**config.mk**
```make
export PLATFORM = ihp-sg13g2
export DESIGN_NAME = jet_argmax
export DESIGN_NICKNAME = d
export VERILOG_FILES = /design/src/rtl/jet_argmax.sv
export SDC_FILE = /design/constraint.sdc
export NUM_CORES = 1
export LEC_CHECK = 0
export BUFFER_PORTS_ARGS = -buffer_cell sg13g2_buf_2
export CAP_MARGIN = 0
export CORE_MARGIN = 25
export CORE_UTILIZATION = 59
export CTS_BUF_LIST = sg13g2_buf_2 sg13g2_buf_4 sg13g2_buf_8
export CTS_CLUSTER_SIZE = 7
export DETAILED_ROUTE_END_ITERATION = 8
export GPL_TIMING_DRIVEN = 0
export PLACE_DENSITY_LB_ADDON = 0.2
export SLEW_MARGIN = 10
export SYNTH_ARGS = -nofsm -noshare
export SYNTH_HDL_FRONTEND = slang
export SYNTH_SLANG_ARGS = --single-unit
```
**constraint.sdc**
```tcl
create_clock -name clk -period 5.5 [get_ports clk]
set_input_delay 1.375 -clock clk [delete_from_list [all_inputs] [get_ports clk]]
set_output_delay 1.375 -clock clk [all_outputs]
set_load 0.03 [all_outputs]
```
**src/rtl/jet_argmax.sv**
```systemverilog
// jet_argmax: sequential arg-max over NCLASS signed logits.
// Captures one vector, compares one logit per cycle against the running best,
// and presents the class index, the winning value and a tie flag with a
// valid/ready handshake. The lowest index wins on equal values.
module jet_argmax #(
   parameter int WIDTH  = 25,
   parameter int NFRAC  = 12,
   parameter int NCLASS = 5
) (
   input  logic                      clk,
   input  logic                      reset,
   input  logic                      in_valid,
   output logic                      in_ready,
   input  logic [NCLASS*WIDTH-1:0]   in_data,
   output logic                      out_valid,
   input  logic                      out_ready,
   output logic [2:0]                out_class,
   output logic [WIDTH-1:0]          out_max,
   output logic                      out_tie,
   output logic [15:0]               out_count
);

   // Index of the final logit; the SCAN edge that handles it moves to DONE.
   localparam logic [2:0] LAST_IDX = 3'(NCLASS - 1);

   // The fraction width only matters to whoever interprets out_max.
   // Reject configurations that make no sense at elaboration time.
   if (NCLASS < 2 || NCLASS > 8 || NFRAC < 0 || NFRAC >= WIDTH) begin : g_bad_param
      $error("jet_argmax: illegal NCLASS/NFRAC/WIDTH combination");
   end

   typedef enum logic [1:0] {
      S_IDLE = 2'd0,
      S_SCAN = 2'd1,
      S_DONE = 2'd2
   } state_t;

   state_t                    state_q, state_d;
   logic [NCLASS*WIDTH-1:0]   logits_q, logits_d;
   logic [2:0]                ptr_q, ptr_d;
   logic [2:0]                idx_q, idx_d;
   logic signed [WIDTH-1:0]   best_q, best_d;
   logic                      tie_q, tie_d;

   logic                      out_valid_q;
   logic [2:0]                out_class_q, out_class_d;
   logic [WIDTH-1:0]          out_max_q, out_max_d;
   logic                      out_tie_q, out_tie_d;
   logic [15:0]               out_count_q, out_count_d;

   logic signed [WIDTH-1:0]   lg_s [8];
   logic signed [WIDTH-1:0]   cur_s;
   logic signed [WIDTH-1:0]   first_s;
   logic                      accept_s;
   logic                      scan_s;
   logic                      deliver_s;
   logic                      last_s;
   logic                      gt_s;
   logic                      eq_s;

   // Unpacked view of the captured vector; unused slots read as zero.
   for (genvar g = 0; g < 8; g++) begin : g_unpack
      if (g < NCLASS) begin : g_real
         assign lg_s[g] = logits_q[g*WIDTH +: WIDTH];
      end else begin : g_pad
         assign lg_s[g] = {WIDTH{1'b0}};
      end
   end

   assign first_s   = in_data[WIDTH-1:0];
   assign cur_s     = lg_s[ptr_q];
   assign gt_s      = (cur_s > best_q);
   assign eq_s      = (cur_s == best_q);
   assign last_s    = (ptr_q == LAST_IDX);
   assign scan_s    = (state_q == S_SCAN);
   assign deliver_s = (state_q == S_DONE) && out_ready;
   assign accept_s  = in_valid && in_ready;

   // State register.
   always_ff @(posedge clk or posedge reset) begin
      if (reset) begin
         state_q <= S_IDLE;
      end else begin
         state_q <= state_d;
      end
   end

   // Next-state logic: DONE can hand straight over to a new SCAN.
   always_comb begin
      state_d = state_q;
      case (state_q)
         S_IDLE: begin
            if (accept_s) state_d = S_SCAN;
            else          state_d = S_IDLE;
         end
         S_SCAN: begin
            if (last_s) state_d = S_DONE;
            else        state_d = S_SCAN;
         end
         S_DONE: begin
            if (!out_ready)    state_d = S_DONE;
            else if (in_valid) state_d = S_SCAN;
            else               state_d = S_IDLE;
         end
         default: state_d = S_IDLE;
      endcase
   end

   // Output decode: ready when idle, or when the held result is leaving.
   always_comb begin
      in_ready = 1'b0;
      if (reset) begin
         in_ready = 1'b0;
      end else begin
         case (state_q)
            S_IDLE:  in_ready = 1'b1;
            S_DONE:  in_ready = out_ready;
            default: in_ready = 1'b0;
         endcase
      end
   end

   // Datapath next values: capture on accept, one compare per SCAN cycle.
   always_comb begin
      logits_d    = logits_q;
      ptr_d       = ptr_q;
      idx_d       = idx_q;
      best_d      = best_q;
      tie_d       = tie_q;
      out_class_d = out_class_q;
      out_max_d   = out_max_q;
      out_tie_d   = out_tie_q;
      out_count_d = out_count_q;

      if (accept_s) begin
         logits_d = in_data;
         best_d   = first_s;
         idx_d    = 3'd0;
         tie_d    = 1'b0;
         ptr_d    = 3'd1;
      end else if (scan_s) begin
         ptr_d = ptr_q + 3'd1;
         if (gt_s) begin
            best_d = cur_s;
            idx_d  = ptr_q;
            tie_d  = 1'b0;
         end else if (eq_s) begin
            tie_d  = 1'b1;
         end else begin
            tie_d  = tie_q;
         end
      end else begin
         ptr_d = ptr_q;
      end

      // Results are published on the edge that finishes the scan.
      if (scan_s && last_s) begin
         out_class_d = idx_d;
         out_max_d   = best_d;
         out_tie_d   = tie_d;
      end else begin
         out_class_d = out_class_q;
      end

      if (deliver_s && (out_count_q != 16'hFFFF)) begin
         out_count_d = out_count_q + 16'd1;
      end else begin
         out_count_d = out_count_q;
      end
   end

   // Datapath registers.
   always_ff @(posedge clk or posedge reset) begin
      if (reset) begin
         logits_q <= {(NCLASS*WIDTH){1'b0}};
         ptr_q    <= 3'd0;
         idx_q    <= 3'd0;
         best_q   <= {WIDTH{1'b0}};
         tie_q    <= 1'b0;
      end else begin
         logits_q <= logits_d;
         ptr_q    <= ptr_d;
         idx_q    <= idx_d;
         best_q   <= best_d;
         tie_q    <= tie_d;
      end
   end

   // Registered result outputs and delivery counter.
   always_ff @(posedge clk or posedge reset) begin
      if (reset) begin
         out_valid_q <= 1'b0;
         out_class_q <= 3'd0;
         out_max_q   <= {WIDTH{1'b0}};
         out_tie_q   <= 1'b0;
         out_count_q <= 16'd0;
      end else begin
         out_valid_q <= (state_d == S_DONE);
         out_class_q <= out_class_d;
         out_max_q   <= out_max_d;
         out_tie_q   <= out_tie_d;
         out_count_q <= out_count_d;
      end
   end

   assign out_valid = out_valid_q;
   assign out_class = out_class_q;
   assign out_max   = out_max_q;
   assign out_tie   = out_tie_q;
   assign out_count = out_count_q;

endmodule

```
* After elaboration in Yosys (flattened, before gate mapping)
Cells that the tools add are included.
** Word-level totals
- Memories kept :: 0
- Output and inout port bits :: 47
- Latch bits :: 0
- Input port bits :: 129
- Logic and storage cells :: 50
- Register bits after elaboration :: 205
- ROM bits :: 0
- RAM bits :: 0
** Operators by class
- Reduce and logical (&&, ||, !) cells :: 6
- Equality and inequality tests :: 6
- Add/subtract/negate cells :: 2
- Bitwise logic cells :: 1
- Magnitude comparators :: 2
- Div/mod/pow operators :: 0
- Multiply operators :: 0
- Multiplexer cells :: 22
- Shifts and indexed selects :: 0
** Operators by type and width (count)
- 2-to-1 mux 25 bit :: 5
- binary-select mux 25 bit (select 3 bit) :: 1
- == test 25 bit :: 1
- > comparator 25 bit :: 1
- adder 16 x 1 -> 16 bit (second input constant) :: 1
- inequality test 16 bit (second input constant) :: 1
- 2-to-1 mux 3 bit :: 5
- 2-to-1 mux 1 bit :: 7
- one-hot mux 2 bit (3 select lines) :: 1
- == test 2 bit (second input constant) :: 2
- >= comparator 4 bit (second input constant) :: 1
- logical AND 1 bit :: 4
- 2-to-1 mux 2 bit :: 2
- NOT 3 -> 4 bit :: 1
- adder 3 x 1 -> 3 bit (second input constant) :: 1
- == test 3 bit (second input constant) :: 1
- == test 2 x 1 -> 1 bit (second input constant) :: 1
- zero test 2 bit :: 1
- one-hot mux 1 bit (2 select lines) :: 1
- nonzero test 2 bit :: 1

* Longest topological paths before layout
Gate-level depths: netlist of the first run.
- Depth in word-level cells :: 9
- Depth in mapped cells :: 16
- Gate-level depth less buffers :: 10

* Worst setup path after synthesis of the first run
OpenSTA, ideal clock, no wires.
- Path kind :: input port to output port
- From :: in out_ready
- To :: out in_ready
- Stages on the path :: 2
- Required time :: 4.125 ns
- Buffers on the path :: 0
- Data arrival time :: 1.635 ns
- Slack :: 2.490 ns
- Path through :: nand2b_1 > and2_1
** On the way
- Cells in the longest elaborated chain, start to end :: 2
** Ends and longest elaborated chain
- start: declaration :: RTL line 16 : input logic out_ready,
- one-hot mux 1 bit (2 select lines) :: RTL line 115 : case (state_q)
- 2-to-1 mux 1 bit :: RTL line 112 : if (reset) begin
- end: declaration :: RTL line 13 : output logic in_ready,
Every way passes these cells.

* Final worst setup path of the first run
- From :: reg ptr_q[2]
- To :: reg best_q[21]
** On the way
- Cells in the longest elaborated chain, start to end :: 8
** Ends and longest elaborated chain
- start: declaration :: RTL line 40 : logic [2:0] ptr_q, ptr_d;
- start signal: assignment :: RTL line 182 : ptr_q <= ptr_d;
- NOT 3 -> 4 bit (implied by the code) * :: RTL line 71 : assign cur_s = lg_s[ptr_q];
- binary-select mux 25 bit (select 3 bit) * :: RTL line 71
- 2-to-1 mux 25 bit (implied by the code) * (2 in a row) :: RTL line 71
- > comparator 25 bit :: RTL line 72 : assign gt_s = (cur_s > best_q);
- 2-to-1 mux 25 bit * :: RTL line 143 : if (gt_s) begin
- 2-to-1 mux 25 bit * :: RTL line 141 : end else if (scan_s) begin
- 2-to-1 mux 25 bit * :: RTL line 135 : if (accept_s) begin
- named net best_d[21] :: RTL line 42 : logic signed [WIDTH-1:0] best_q, best_d;
- end signal: assignment :: RTL line 178 : best_q <= {WIDTH{1'b0}};
- end signal: assignment :: RTL line 184 : best_q <= best_d;
- end: declaration :: RTL line 42
Mark *: on every way through the listed nets, which the timed path passes. The rest lies on a longest branch. The select of a mux whose other input is x is not followed.
A chain may end at the register's enable or synchronous reset.

==> results of run 1 <==
-- kinds of logic after synthesis --
group / Yosys count / synth area share
and+or+nand+nor: 355 / 0.161
AOI/OAI and AO/OA: 189 / 0.0967
buffers and inverters: 136 / 0.0762
xor gates and xnor gates: 25 / 0.0182
DFF: 204 / 0.501
muxes: 159 / 0.148
-- flip-flops by register name (all words and copies together) (netlist names) --
| signal | flops |
|---|---|
| out_tie | 1 |
| ptr_q | 3 |
| idx_q | 3 |
| out_valid | 1 |
| logits_q | 125 |
| out_count | 16 |
| tie_q | 1 |
| out_class | 3 |
| out_max | 25 |
| state_q | 1 |
| best_q | 25 |
-- power by group through the flow --
stage / clock network (mW) / logic [mW] / registers (mW)
after floorplan: 0 / 1.86 / 3.23
after global placement: 0 / 2.53 / 3.25
after detailed placement: 0 / 2.71 / 3.23
after CTS: 0.944 / 2.72 / 3.21
after global routing: 1.00 / 2.97 / 3.26
final: 0.947 / 2.77 / 3.22
-- cells in the mapped netlist (7+ instances only) --
library cell and count:
sg13g2_a21o_1 31, sg13g2_a21oi_1 24, sg13g2_a221oi_1 9, sg13g2_a22oi_1 31
sg13g2_and2_1 27, sg13g2_buf_1 40, sg13g2_buf_2 8, sg13g2_buf_4 22
sg13g2_buf_8 15, sg13g2_dfrbpq_1 204, sg13g2_inv_1 44, sg13g2_mux2_1 156
sg13g2_nand2_1 91, sg13g2_nand3_1 72, sg13g2_nand4_1 55, sg13g2_nor2_1 39
sg13g2_nor2b_1 22, sg13g2_nor4_1 7, sg13g2_o21ai_1 94, sg13g2_xnor2_1 17
sg13g2_xor2_1 8
-- layer usage --
metal   wire [um]  track usage  share of wire  up-vias
Metal1          -            -              -     4613
Metal2      22900        0.274           0.46     4313
Metal3      23400        0.201           0.47      359
Metal4       3310      0.00932          0.067        8
Metal5         52            0         0.0010        -
-- how the worst max path moves through the flow --
stage                         start                        to  depth (start not counted)
2_1_floorplan                 reset       best_q[0]$_DFF_PP0_                          1
3_3_place_gp                  reset  logits_q[41]$_DFFE_PP0P_                          2
3_5_place_dp   ptr_q[2]$_DFFE_PP0P_      best_q[12]$_DFF_PP0_                         21
4_1_cts        ptr_q[2]$_DFFE_PP0P_      best_q[21]$_DFF_PP0_                         21
5_1_grt        ptr_q[2]$_DFFE_PP0P_   out_max[21]$_DFFE_PP0P_                         21
6_report       ptr_q[2]$_DFFE_PP0P_      best_q[21]$_DFF_PP0_                         21
-- final cells by class --
class / instances / area (um^2) / share of cell area
multi-input cells: 728 / 8450 / 0.362
clock inverters: 2 / 16.3 / 0.000700
inverters: 46 / 258 / 0.0110
repair buffers: 285 / 2390 / 0.102
flip-flops and latches: 204 / 9990 / 0.428
clock buffers: 41 / 967 / 0.0414
plain buffers: 90 / 1260 / 0.0541
-- critical path, stage by stage, from the launching register on --
cell and delay (ps):
sg13g2_dfrbpq_1 220, sg13g2_buf_16 90, sg13g2_buf_1 270, sg13g2_buf_16 160
sg13g2_buf_1 250, sg13g2_inv_4 80, sg13g2_buf_1 200, sg13g2_buf_4 140
sg13g2_buf_1 180, sg13g2_nor2_1 110, sg13g2_a221oi_1 120, sg13g2_a22oi_1 190
sg13g2_nand4_1 230, sg13g2_nor4_1 210, sg13g2_o21ai_1 90, sg13g2_a21oi_1 90
sg13g2_buf_4 110, sg13g2_buf_1 170, sg13g2_buf_4 160, sg13g2_buf_1 210
sg13g2_o21ai_1 130, sg13g2_nand3_1 60
-- through the flow --
step	hold slack (ps)	TNS, ps	instance area, um^2	power [mW]
floorplan	272	0	20000	5.09
global placement	273	-153500	21600	5.78
global route	307	0	23300	7.24
finish	283	0	23300	6.94
detailed placement	279	0	22300	5.94
CTS	288	0	23300	6.88
==> results.md, run 1 <==
- Result of the run: complete, no violations
- Worst slew margin relative to its limit: 0.862
- Post-detailed-route via-to-cell ratio: approximately 6.7
- Min Clock Period, post-route: approximately 3600 ps
- Cell types with the largest area share after synthesis: sg13g2_dfrbpq_1 50%, sg13g2_mux2_1 14%, sg13g2_o21ai_1 4.3%
- Leak Pwr: 784 nW
- Post-cts hold buffer count: 0
- Final Cycle Share: 0.654
- Cell-internal power: about 4.8 mW
- Final setup slack of the worst path: 1910 ps
- Worst path arrival time: between 3000 and 4000 ps
- Proportion of power drawn by combinational gates: 0.400
- Wire length of the first global-routing pass: around 73 mm
- Number of register bits inferred by synthesis: 204
- Worst Setup End Kind: flop
- CTS tree: built
- Area of the core: around 33000 um^2
- IO Count: about 180
- Hold Path End: out_class[1]$_DFFE_PP0P_
- GPL Wtd Cong: between 0.5 and 0.6
- Startpoint of the lowest-slack hold path: out_class[1]$_DFFE_PP0P_
- Non-filler instance count after layout: about 1400
- Worst setup skew after layout: around 16 ps
- Via count: 9293
- Reg-to-reg setup timing slack: roughly 1900 ps
- Startpoint of the worst-slack reg-to-reg timing path: ptr_q[2]$_DFFE_PP0P_
- Maximum capacitance violations: 0
- Wirelength per Cell: between 30 and 40 um
- Worst supply voltage drop on vdd: ~14 mV
- HPWL after detailed placement: approximately 40 mm
- Share of the synthesized area in the top cell type: 0.501
- Die ar.: roughly 55000 um^2
- Area grow syn2layout: 16.9%
- Starting DRC count in detailed routing: around 600
- Largest net degree at the start of global routing: 9
- Power per cell area: 297 nW/um^2
- Total instance count after detailed placement: 1353
- Ys flop type: sg13g2_dfrbpq_1
- Number of hold-slack violations in the final timing report: 0
- Worst hold stages: 2
- Chip height: 234 um
- Worst Tran Pin Value: between 300 and 400 ps
- Sequential share of power: 0.464
- Tapcells inserted: 0
- Clk pwr share: 0.136
- Post-Route Utilization: 0.701
- Setup violators final: 0
- Part of the Yosys area used for sequential elements: 0.501
- CTS sink count: around 200
- Combined area of all synthesized cells: 20000 um^2
- Destination of the worst register-to-register timing path: best_q[21]$_DFF_PP0_
- Crit path launch type: flop
- Share of layout cells above drive strength 1: 0.198
- Count of unique library cells instantiated by Yosys: 37
- Filler cells: 1532
- Biggest area consumer among synthesized cells: sg13g2_dfrbpq_1
- Avg Cell Area, Syn: ~19 um^2
- Synth Net Count: ~1200
- Upper clock frequency limit: approximately 280 MHz
- Max Root-Sink Buffers: 3
- Die extent in x: 234 um
- Total net switching power: 2.18 mW
- Number of antenna violations at the first check in global routing: 0
- # rows: 48
- Master cell of the clock root buffer: sg13g2_buf_8
- Logic depth of the worst register-to-register path: 21
- Placement Setup Slack: slightly above 2000 ps
- # diodes: 0
- Pins over their fanout limit: 0
- All-Layer GR Usage: 0.119
- Top fanout value on the critical path: 8
- Commonest non-fill, non-tap cells in the layout: 204 x sg13g2_dfrbpq_1, 183 x sg13g2_buf_2, 156 x sg13g2_mux2_1
- Cts bufs inserted: 39
- Nets: between 1500 and 2000
- Synthesized instance count: 1068
- Clock transition time at the flip-flop clock pins of the worst setup and hold paths: approximately 40 ps
- Vias in the first global route: 9676
- Total length of routed wires: 49.7 mm
- Unrepaired setup endpoints after global routing: no
- Latest clock arrival within the worst-skew pair: approximately 280 ps
- Startpoint-to-endpoint class of the critical path: reg -> reg
- Number of detailed-routing iterations run before antenna repair: 5
- Quantity of I/O buffers inserted on ports: 175
- Maximum level of the CTS H-tree: 3
- Total of warnings raised by yosys: 1
- Cts repair resizes: 0
- Req. time, crit path: 5650 ps
- Worst hold path type: reg -> reg
- Number of antenna-violating nets in the routed design: 0
- Final Max Tran Viols: 0
- Residual DRC count: 0
- Switching portion of total power: 0.314
- Most common cell after layout, fill and taps aside: sg13g2_dfrbpq_1
- Residual overflow from global routing: 0
- Initial core utilization: 0.600
- Total setup buffers inserted after CTS: 0
Note: power is estimated with default switching activity, not from simulation.
==> run 2: changes to the inputs <==
--- a/config.mk
+++ b/config.mk
@@ -8,7 +8,7 @@
 export BUFFER_PORTS_ARGS = -buffer_cell sg13g2_buf_2
 export CAP_MARGIN = 0
 export CORE_MARGIN = 25
-export CORE_UTILIZATION = 59
+export CORE_UTILIZATION = 53
 export CTS_BUF_LIST = sg13g2_buf_2 sg13g2_buf_4 sg13g2_buf_8
 export CTS_CLUSTER_SIZE = 7
 export DETAILED_ROUTE_END_ITERATION = 8
==> constraint.sdc (replaced) <==
create_clock -name clk -period 3.1 [get_ports clk]
set_input_delay 0.775 -clock clk [delete_from_list [all_inputs] [get_ports clk]]
set_output_delay 0.775 -clock clk [all_outputs]
set_load 0.03 [all_outputs]
==> run 2 against run 1 <==
Sequential share of layout area is 0.26 points lower. Final cell count grew 0.57%. Sequential cell count unchanged. Non-clock buffer count rose by 8. Register-to-register slack worse by 1700 ps.
==> results.md, run 2 (synthesis results as in run 1) <==
- Worst hold path type: reg -> reg
- Wirelength per Cell: 36.4 um (+2.2%)
- Vias in the first global route: 9710 (+0.35%)
- CTS tree: built
- Cts bufs inserted: 39 (unchanged)
- Initial core utilization: 0.546 (-0.0540)
- Metal2 layer usage reported by global route: 0.265 (-0.00887)
- Starting DRC count in detailed routing: 694 (+16%)
- # diodes: 0 (unchanged)
- Worst supply voltage drop on vdd: 11.3 mV (-17%)
- Reg-to-reg setup timing slack: 160 ps (-1750 ps)
- Crit path launch type: flop
- Startpoint-to-endpoint class of the critical path: reg -> reg
- Area grow syn2layout: 17.6%
- Number of flip-flops under the largest register name: 125 (unchanged)
- HPWL after detailed placement: 41.7 mm (+2.4%)
- Startpoint of the worst-slack reg-to-reg timing path: ptr_q[2]$_DFFE_PP0P_
- Latest clock arrival within the worst-skew pair: 280 ps (about the same)
- Number of antenna violations at the first check in global routing: 0 (unchanged)
- CTS sink count: 204 (unchanged)
- End of the critical path: out_max[18]$_DFFE_PP0P_
- Residual DRC count: 0 (unchanged)
- Commonest non-fill, non-tap cells in the layout: 205 x sg13g2_buf_2, 204 x sg13g2_dfrbpq_1, 156 x sg13g2_mux2_1
- GPL Wtd Cong: 0.522 (-2.4%)
- Largest net degree at the start of global routing: 9 (unchanged)
- Result of the run: complete, no violations
- Post-detailed-route via-to-cell ratio: 6.75 (+1.4%)
- Leak Pwr: 981 nW (+25%)
- Metal4 wirelength from detailed routing: 2.80 mm (-15%)
- Nets: 1531 (+0.53%)
- Metal3 wirelength from detailed routing: 23.8 mm (+1.7%)
- Upper clock frequency limit: 340 MHz (+22%)
- Setup violators final: 0 (unchanged)
- Metal3 Resource Use GR: 0.188 (-0.0130)
- Total length of routed wires: 51.0 mm (+2.8%)
- Chip height: 244 um (+4.3%)
- Final Cycle Share: 0.949 (+0.295)
- Worst setup skew after layout: 15.2 ps (-0.990 ps)
- Total routed wire length on the Metal2 layer: 24.4 mm (+6.5%)
- Maximum level of the CTS H-tree: 3 (unchanged)
- Worst Tran Pin Value: 322 ps (-22.8 ps)
- Metal4 global-route usage: 0.00191 (-0.00741)
- Largest Register: logits_q
- Worst path arrival time: 3090 ps (-660 ps)
- Logic depth of the worst register-to-register path: 21 (unchanged)
- Pins over their fanout limit: 0 (unchanged)
- Area of the core: 36600 um^2 (+9.9%)
- Number of detailed-routing iterations run before antenna repair: 4 (-1)
- Final Max Tran Viols: 0 (unchanged)
- Launching instance or port of the critical path: ptr_q[2]$_DFFE_PP0P_
- Global routing's busiest layer: Metal2
- Req. time, crit path: 3250 ps (-2400 ps)
- Via count: 9481 (+2.0%)
- Number of antenna-violating nets in the routed design: 0 (unchanged)
- Wire length of the first global-routing pass: 73.9 mm (+1.3%)
- Clock transition time at the flip-flop clock pins of the worst setup and hold paths: 30 ps (about the same)
- Number of hold-slack violations in the final timing report: 0 (unchanged)
- Die ar.: 59600 um^2 (+8.8%)
- Worst Setup End Kind: flop
- Most common cell after layout, fill and taps aside: sg13g2_buf_2
- # rows: 50 (+4.2%)
- Min Clock Period, post-route: 2940 ps (-653 ps)
- Residual overflow from global routing: 0 (unchanged)
- Quantity of I/O buffers inserted on ports: 175 (unchanged)
- Top fanout value on the critical path: 8 (unchanged)
- Die extent in x: 244 um (+4.3%)
- IO Count: 176 (unchanged)
- Tapcells inserted: 0 (unchanged)
- Master cell of the clock root buffer: sg13g2_buf_8
- Final worst hold slack: 280 ps (-3.06 ps)
- Share of layout cells above drive strength 1: 0.217 (+0.0195)
- Max Root-Sink Buffers: 3 (unchanged)
- Post-Route Utilization: 0.642 (-0.0592)
- Destination of the worst register-to-register timing path: out_max[18]$_DFFE_PP0P_
- Worst slew margin relative to its limit: 0.872 (+0.00910)
- Power per cell area: 529 nW/um^2 (+78%)
- All-Layer GR Usage: 0.112 (-0.00727)
- Maximum capacitance violations: 0 (unchanged)
- Unrepaired setup endpoints after global routing: no
run 2: metal layers:
metal | vias to the layer above | part of all wire
Metal1 | 4628 | -
Metal2 | 4456 | 0.48
Metal3 | 383 | 0.47
Metal4 | 14 | 0.055
Metal5 | - | 0.00094
run 2: final cells by class:
class                   instances  area (um^2)
plain buffers                  90         1260
clock buffers                  41          967
clock inverters                 2         16.3
fillers                      1811        13100
inverters                      46          259
multi-input cells             728         8470
flip-flops and latches        204         9990
repair buffers                293         2510
run 2: worst min path at each step:
stage	from	to	cells past startpoint
after floorplan	idx_q[0]$_DFF_PP0_	out_class[0]$_DFFE_PP0P_	2
after global placement	out_class[1]$_DFFE_PP0P_	out_class[1]$_DFFE_PP0P_	2
after detailed placement	out_class[0]$_DFFE_PP0P_	out_class[0]$_DFFE_PP0P_	2
after CTS	out_class[0]$_DFFE_PP0P_	out_class[0]$_DFFE_PP0P_	2
after global routing	out_class[0]$_DFFE_PP0P_	out_class[0]$_DFFE_PP0P_	2
final	out_class[0]$_DFFE_PP0P_	out_class[0]$_DFFE_PP0P_	2
run 2: critical path, cell delays in order, from the launching register on:
cell and delay (ps):
sg13g2_dfrbpq_1 210, sg13g2_buf_16 90, sg13g2_buf_4 140, sg13g2_buf_16 100, sg13g2_buf_2 160, sg13g2_buf_4 160
sg13g2_buf_4 150, sg13g2_nor2b_1 60, sg13g2_a22oi_1 130, sg13g2_a21o_1 200, sg13g2_and4_1 190, sg13g2_nand4_1 90
sg13g2_buf_2 120, sg13g2_nor4_2 130, sg13g2_and2_2 150, sg13g2_nor4_1 60, sg13g2_buf_4 90, sg13g2_buf_2 120
sg13g2_buf_4 100, sg13g2_buf_1 140, sg13g2_o21ai_1 130, sg13g2_nand3_1 100
run 2: what timing repair did:
| item | CTS | global route |
|---|---|---|
| setup endpoints to repair | 55 | 50 |
| hold buffers | 0 | 0 |
| gates resized for setup | 14 | 13 |
| pin swaps | 3 | 2 |
| setup buffers | 5 | 3 |
run 2: report_power, final:
| part | switching, mW | internal [mW] | total [mW] |
|---|---|---|---|
| Sequential | 0.527 | 5.19 | 5.72 |
| Combinational | 2.67 | 2.34 | 5.02 |
| Clock | 0.716 | 0.978 | 1.69 |
run 2: through the flow:
| step | setup WS [ps] | setup TNS (ps) | total power [mW] | instance area, um^2 | cells |
|---|---|---|---|---|---|
| after detailed placement | -403 | -14470 | 10.6 | 22400 | 1353 |
| after CTS | 14.2 | 0 | 12.3 | 23400 | 1401 |
| after global routing | 13.7 | 0 | 13.0 | 23500 | 1404 |
| after floorplan | 362 | 0 | 9.00 | 20000 | 1068 |
| final | 159 | 0 | 12.4 | 23500 | 1404 |
| after global placement | -399 | -69540 | 10.2 | 21600 | 1243 |
==> run 3: changes to the inputs <==
==> config.mk (replaced) <==
export PLATFORM = ihp-sg13g2
export DESIGN_NAME = jet_argmax
export DESIGN_NICKNAME = d
export VERILOG_FILES = /design/src/rtl/jet_argmax.sv
export SDC_FILE = /design/constraint.sdc
export NUM_CORES = 1
export LEC_CHECK = 0
export BUFFER_PORTS_ARGS = -buffer_cell sg13g2_buf_4
export CAP_MARGIN = 0
export CORE_MARGIN = 25
export CORE_UTILIZATION = 50
export CTS_BUF_LIST = sg13g2_buf_2 sg13g2_buf_4 sg13g2_buf_8
export CTS_CLUSTER_SIZE = 7
export DETAILED_ROUTE_END_ITERATION = 8
export GPL_TIMING_DRIVEN = 0
export PLACE_DENSITY_LB_ADDON = 0.2
export SLEW_MARGIN = 20
export SYNTH_ARGS = -nofsm -noshare
export SYNTH_HDL_FRONTEND = slang
export SYNTH_SLANG_ARGS = --single-unit
==> run 3 against run 2 <==
Fmax increased by 0.54%. Clock power about the same. Die area increased by 4.8%. Non-clock buffer count increased by 4. Highest routed layer unchanged.
==> results.md, run 3 (synthesis results as in run 1) <==
- Startpoint-to-endpoint class of the critical path: reg -> reg
- Number of hold-slack violations in the final timing report: 0 (unchanged)
- All-Layer GR Usage: 0.109 (-0.00303)
- Via count: 9555 (+0.78%)
- Starting DRC count in detailed routing: 617 (-11%)
- Filler cells: 1960 (+8.2%)
- Maximum level of the CTS H-tree: 3 (unchanged)
- Nets: 1535 (+0.26%)
- Worst slew margin relative to its limit: 0.867 (-0.00508)
- Worst supply voltage drop on vdd: 10.3 mV (-8.4%)
- Final Max Tran Viols: 0 (unchanged)
- Most common cell after layout, fill and taps aside: sg13g2_dfrbpq_1
- Cell with the largest stage delay on the worst path: sg13g2_mux2_1
- Vias in the first global route: 9750 (+0.41%)
- Min Clock Period, post-route: 2930 ps (-15.7 ps)
- HPWL after detailed placement: 42.4 mm (+1.7%)
- Crit path launch type: flop
- Power per cell area: 513 nW/um^2 (-3.1%)
- Reg-to-reg setup timing slack: 170 ps (+20 ps)
- Setup violators final: 0 (unchanged)
- Cell Chain, Critical Path: buf_8 > buf_2 > inv_1 > buf_4 > buf_1 > mux2_1 > a22oi_1 > o21ai_1 > nor3_1 > and4_1 > and2_2 > or4_2 > buf_16 > buf_16 > buf_2 > nand3_1 > buf_4 > o21ai_1
- Startpoint of the worst-slack reg-to-reg timing path: ptr_q[0]$_DFFE_PP0P_
- Non-filler instance count after layout: 1408 (+0.28%)
- # diodes: 0 (unchanged)
- Upper clock frequency limit: 342 MHz (+0.54%)
- Worst path arrival time: 3080 ps (about the same)
- Result of the run: complete, no violations
- Final Cycle Share: 0.944 (-0.00508)
- Wirelength per Cell: 36.8 um (+1.3%)
- Latest clock arrival within the worst-skew pair: 290 ps (about the same)
- Initial core utilization: 0.510 (-0.0362)
- Logic depth of the worst register-to-register path: 18 (-14%)
- Commonest non-fill, non-tap cells in the layout: 204 x sg13g2_dfrbpq_1, 202 x sg13g2_buf_4, 156 x sg13g2_mux2_1
- Area grow syn2layout: 22.6%
- Pins over their fanout limit: 0 (unchanged)
- CTS tree: built
- Largest Register: logits_q
- Req. time, crit path: 3250 ps (about the same)
- Destination of the worst register-to-register timing path: out_class[0]$_DFFE_PP0P_
- Maximum capacitance violations: 0 (unchanged)
- Number of antenna-violating nets in the routed design: 0 (unchanged)
- Worst setup skew after layout: 22.4 ps (+7.21 ps)
- Chip height: 250 um (+2.4%)
- Residual overflow from global routing: 0 (unchanged)
- Cts bufs inserted: 39 (unchanged)
- Startpoint of the lowest-slack hold path: out_class[0]$_DFFE_PP0P_
- Largest net degree at the start of global routing: 9 (unchanged)
- Residual DRC count: 0 (unchanged)
- Total instance count after detailed placement: 1354 (+0.074%)
- Total power draw: 12.6 mW (+1.1%)
- Worst Setup End Kind: flop
- Post-cts hold buffer count: 0 (unchanged)
- IO Count: 176 (unchanged)
- Number of detailed-routing iterations run before antenna repair: 5 (+1)
- Clock transition time at the flip-flop clock pins of the worst setup and hold paths: 30 ps (about the same)
- Tapcells inserted: 0 (unchanged)
- CTS sink count: 204 (unchanged)
- Leak Pwr: 1100 nW (+12%)
- Master cell of the clock root buffer: sg13g2_buf_8
- Total length of routed wires: 51.8 mm (+1.6%)
- Quantity of I/O buffers inserted on ports: 175 (unchanged)
- Top fanout value on the critical path: 8 (unchanged)
- Hold Path End: out_class[0]$_DFFE_PP0P_
- GPL Wtd Cong: 0.531 (+1.8%)
- Slowest stage delay, CP: 250 ps (+40 ps)
- Wire length of the first global-routing pass: 75.4 mm (+2.1%)
- Share of layout cells above drive strength 1: 0.220 (+0.00293)
- # rows: 52 (+4.0%)
- Worst hold path type: reg -> reg
- Number of antenna violations at the first check in global routing: 0 (unchanged)
- Die ar.: 62400 um^2 (+4.8%)
- Worst hold stages: 2 (unchanged)
- Worst Tran Pin Value: 335 ps (+12.7 ps)
- Die extent in x: 250 um (+2.4%)
- Area of the core: 39200 um^2 (+7.1%)
- Post-detailed-route via-to-cell ratio: 6.79 (+0.49%)
- Number of flip-flops under the largest register name: 125 (unchanged)
- Max Root-Sink Buffers: 3 (unchanged)
[run 3: changes by cell type in the layout (fill, tap and decap cells not counted), sizes merged]
cell,before,now
buf,424,428
[run 3: area by class of cell]
class	instances	area, um^2	share of cell area
multi-input cells	728	8480	0.346
plain buffers	90	1260	0.0517
inverters	46	259	0.0106
repair buffers	297	3510	0.143
flip-flops and latches	204	9990	0.408
clock inverters	2	16.3	0.000667
clock buffers	41	967	0.0395
[run 3: timing repair]
item | CTS | global route
setup buffers | 4 | 7
pin swaps | 1 | 6
setup endpoints to repair | 55 | 51
hold endpoints to repair | 0 | 0
resized for setup | 18 | 16
[run 3: worst max path at each step]
stage	start	end	slack (ps)	depth (start not counted)
floorplan	reset	best_q[0]$_DFF_PP0_	360	1
global placement	reset	logits_q[39]$_DFFE_PP0P_	-400	2
detailed placement	ptr_q[2]$_DFFE_PP0P_	best_q[10]$_DFF_PP0_	-530	21
CTS	ptr_q[2]$_DFFE_PP0P_	out_max[2]$_DFFE_PP0P_	10	21
global route	ptr_q[2]$_DFFE_PP0P_	best_q[10]$_DFF_PP0_	-6	22
finish	ptr_q[0]$_DFFE_PP0P_	out_class[0]$_DFFE_PP0P_	170	18
[run 3: power by group]
part	internal [mW]	total [mW]	switching [mW]
clock	0.978	1.69	0.715
combinational	2.47	5.14	2.67
sequential	5.19	5.73	0.534
total	8.64	12.6	3.92
[run 3: per-stage QoR]
stage               hold slack (ps)  setup WS (ps)  area, um^2  utilization  setup TNS, ps
floorplan                       272            362       20000            -              0
CTS                             289           13.0       24400        0.622              0
detailed placement              280           -530       23300        0.595         -17930
global placement                278           -405       22500        0.575         -68120
finish                          285            174       24500        0.625              0
global route                    302          -5.82       24500        0.625          -8.82
[run 3: layer usage]
layer | GRT usage | wire length [um] | vias to the layer above
Metal2 | 0.258 | 24600 | 4518
Metal5 | 0 | 28 | -
Metal1 | - | - | 4640
Metal3 | 0.181 | 24100 | 389
Metal4 | 0.00411 | 3070 | 8
[run 3: worst max-delay path: cells and delay by family, from the launching register on]
family                 cells  cell delay, ps
buffers and inverters      9            1180
DFF                        1             190
muxes                      1             250
and+or+nand+nor            5             750
AOI/OAI and AO/OA          3             420
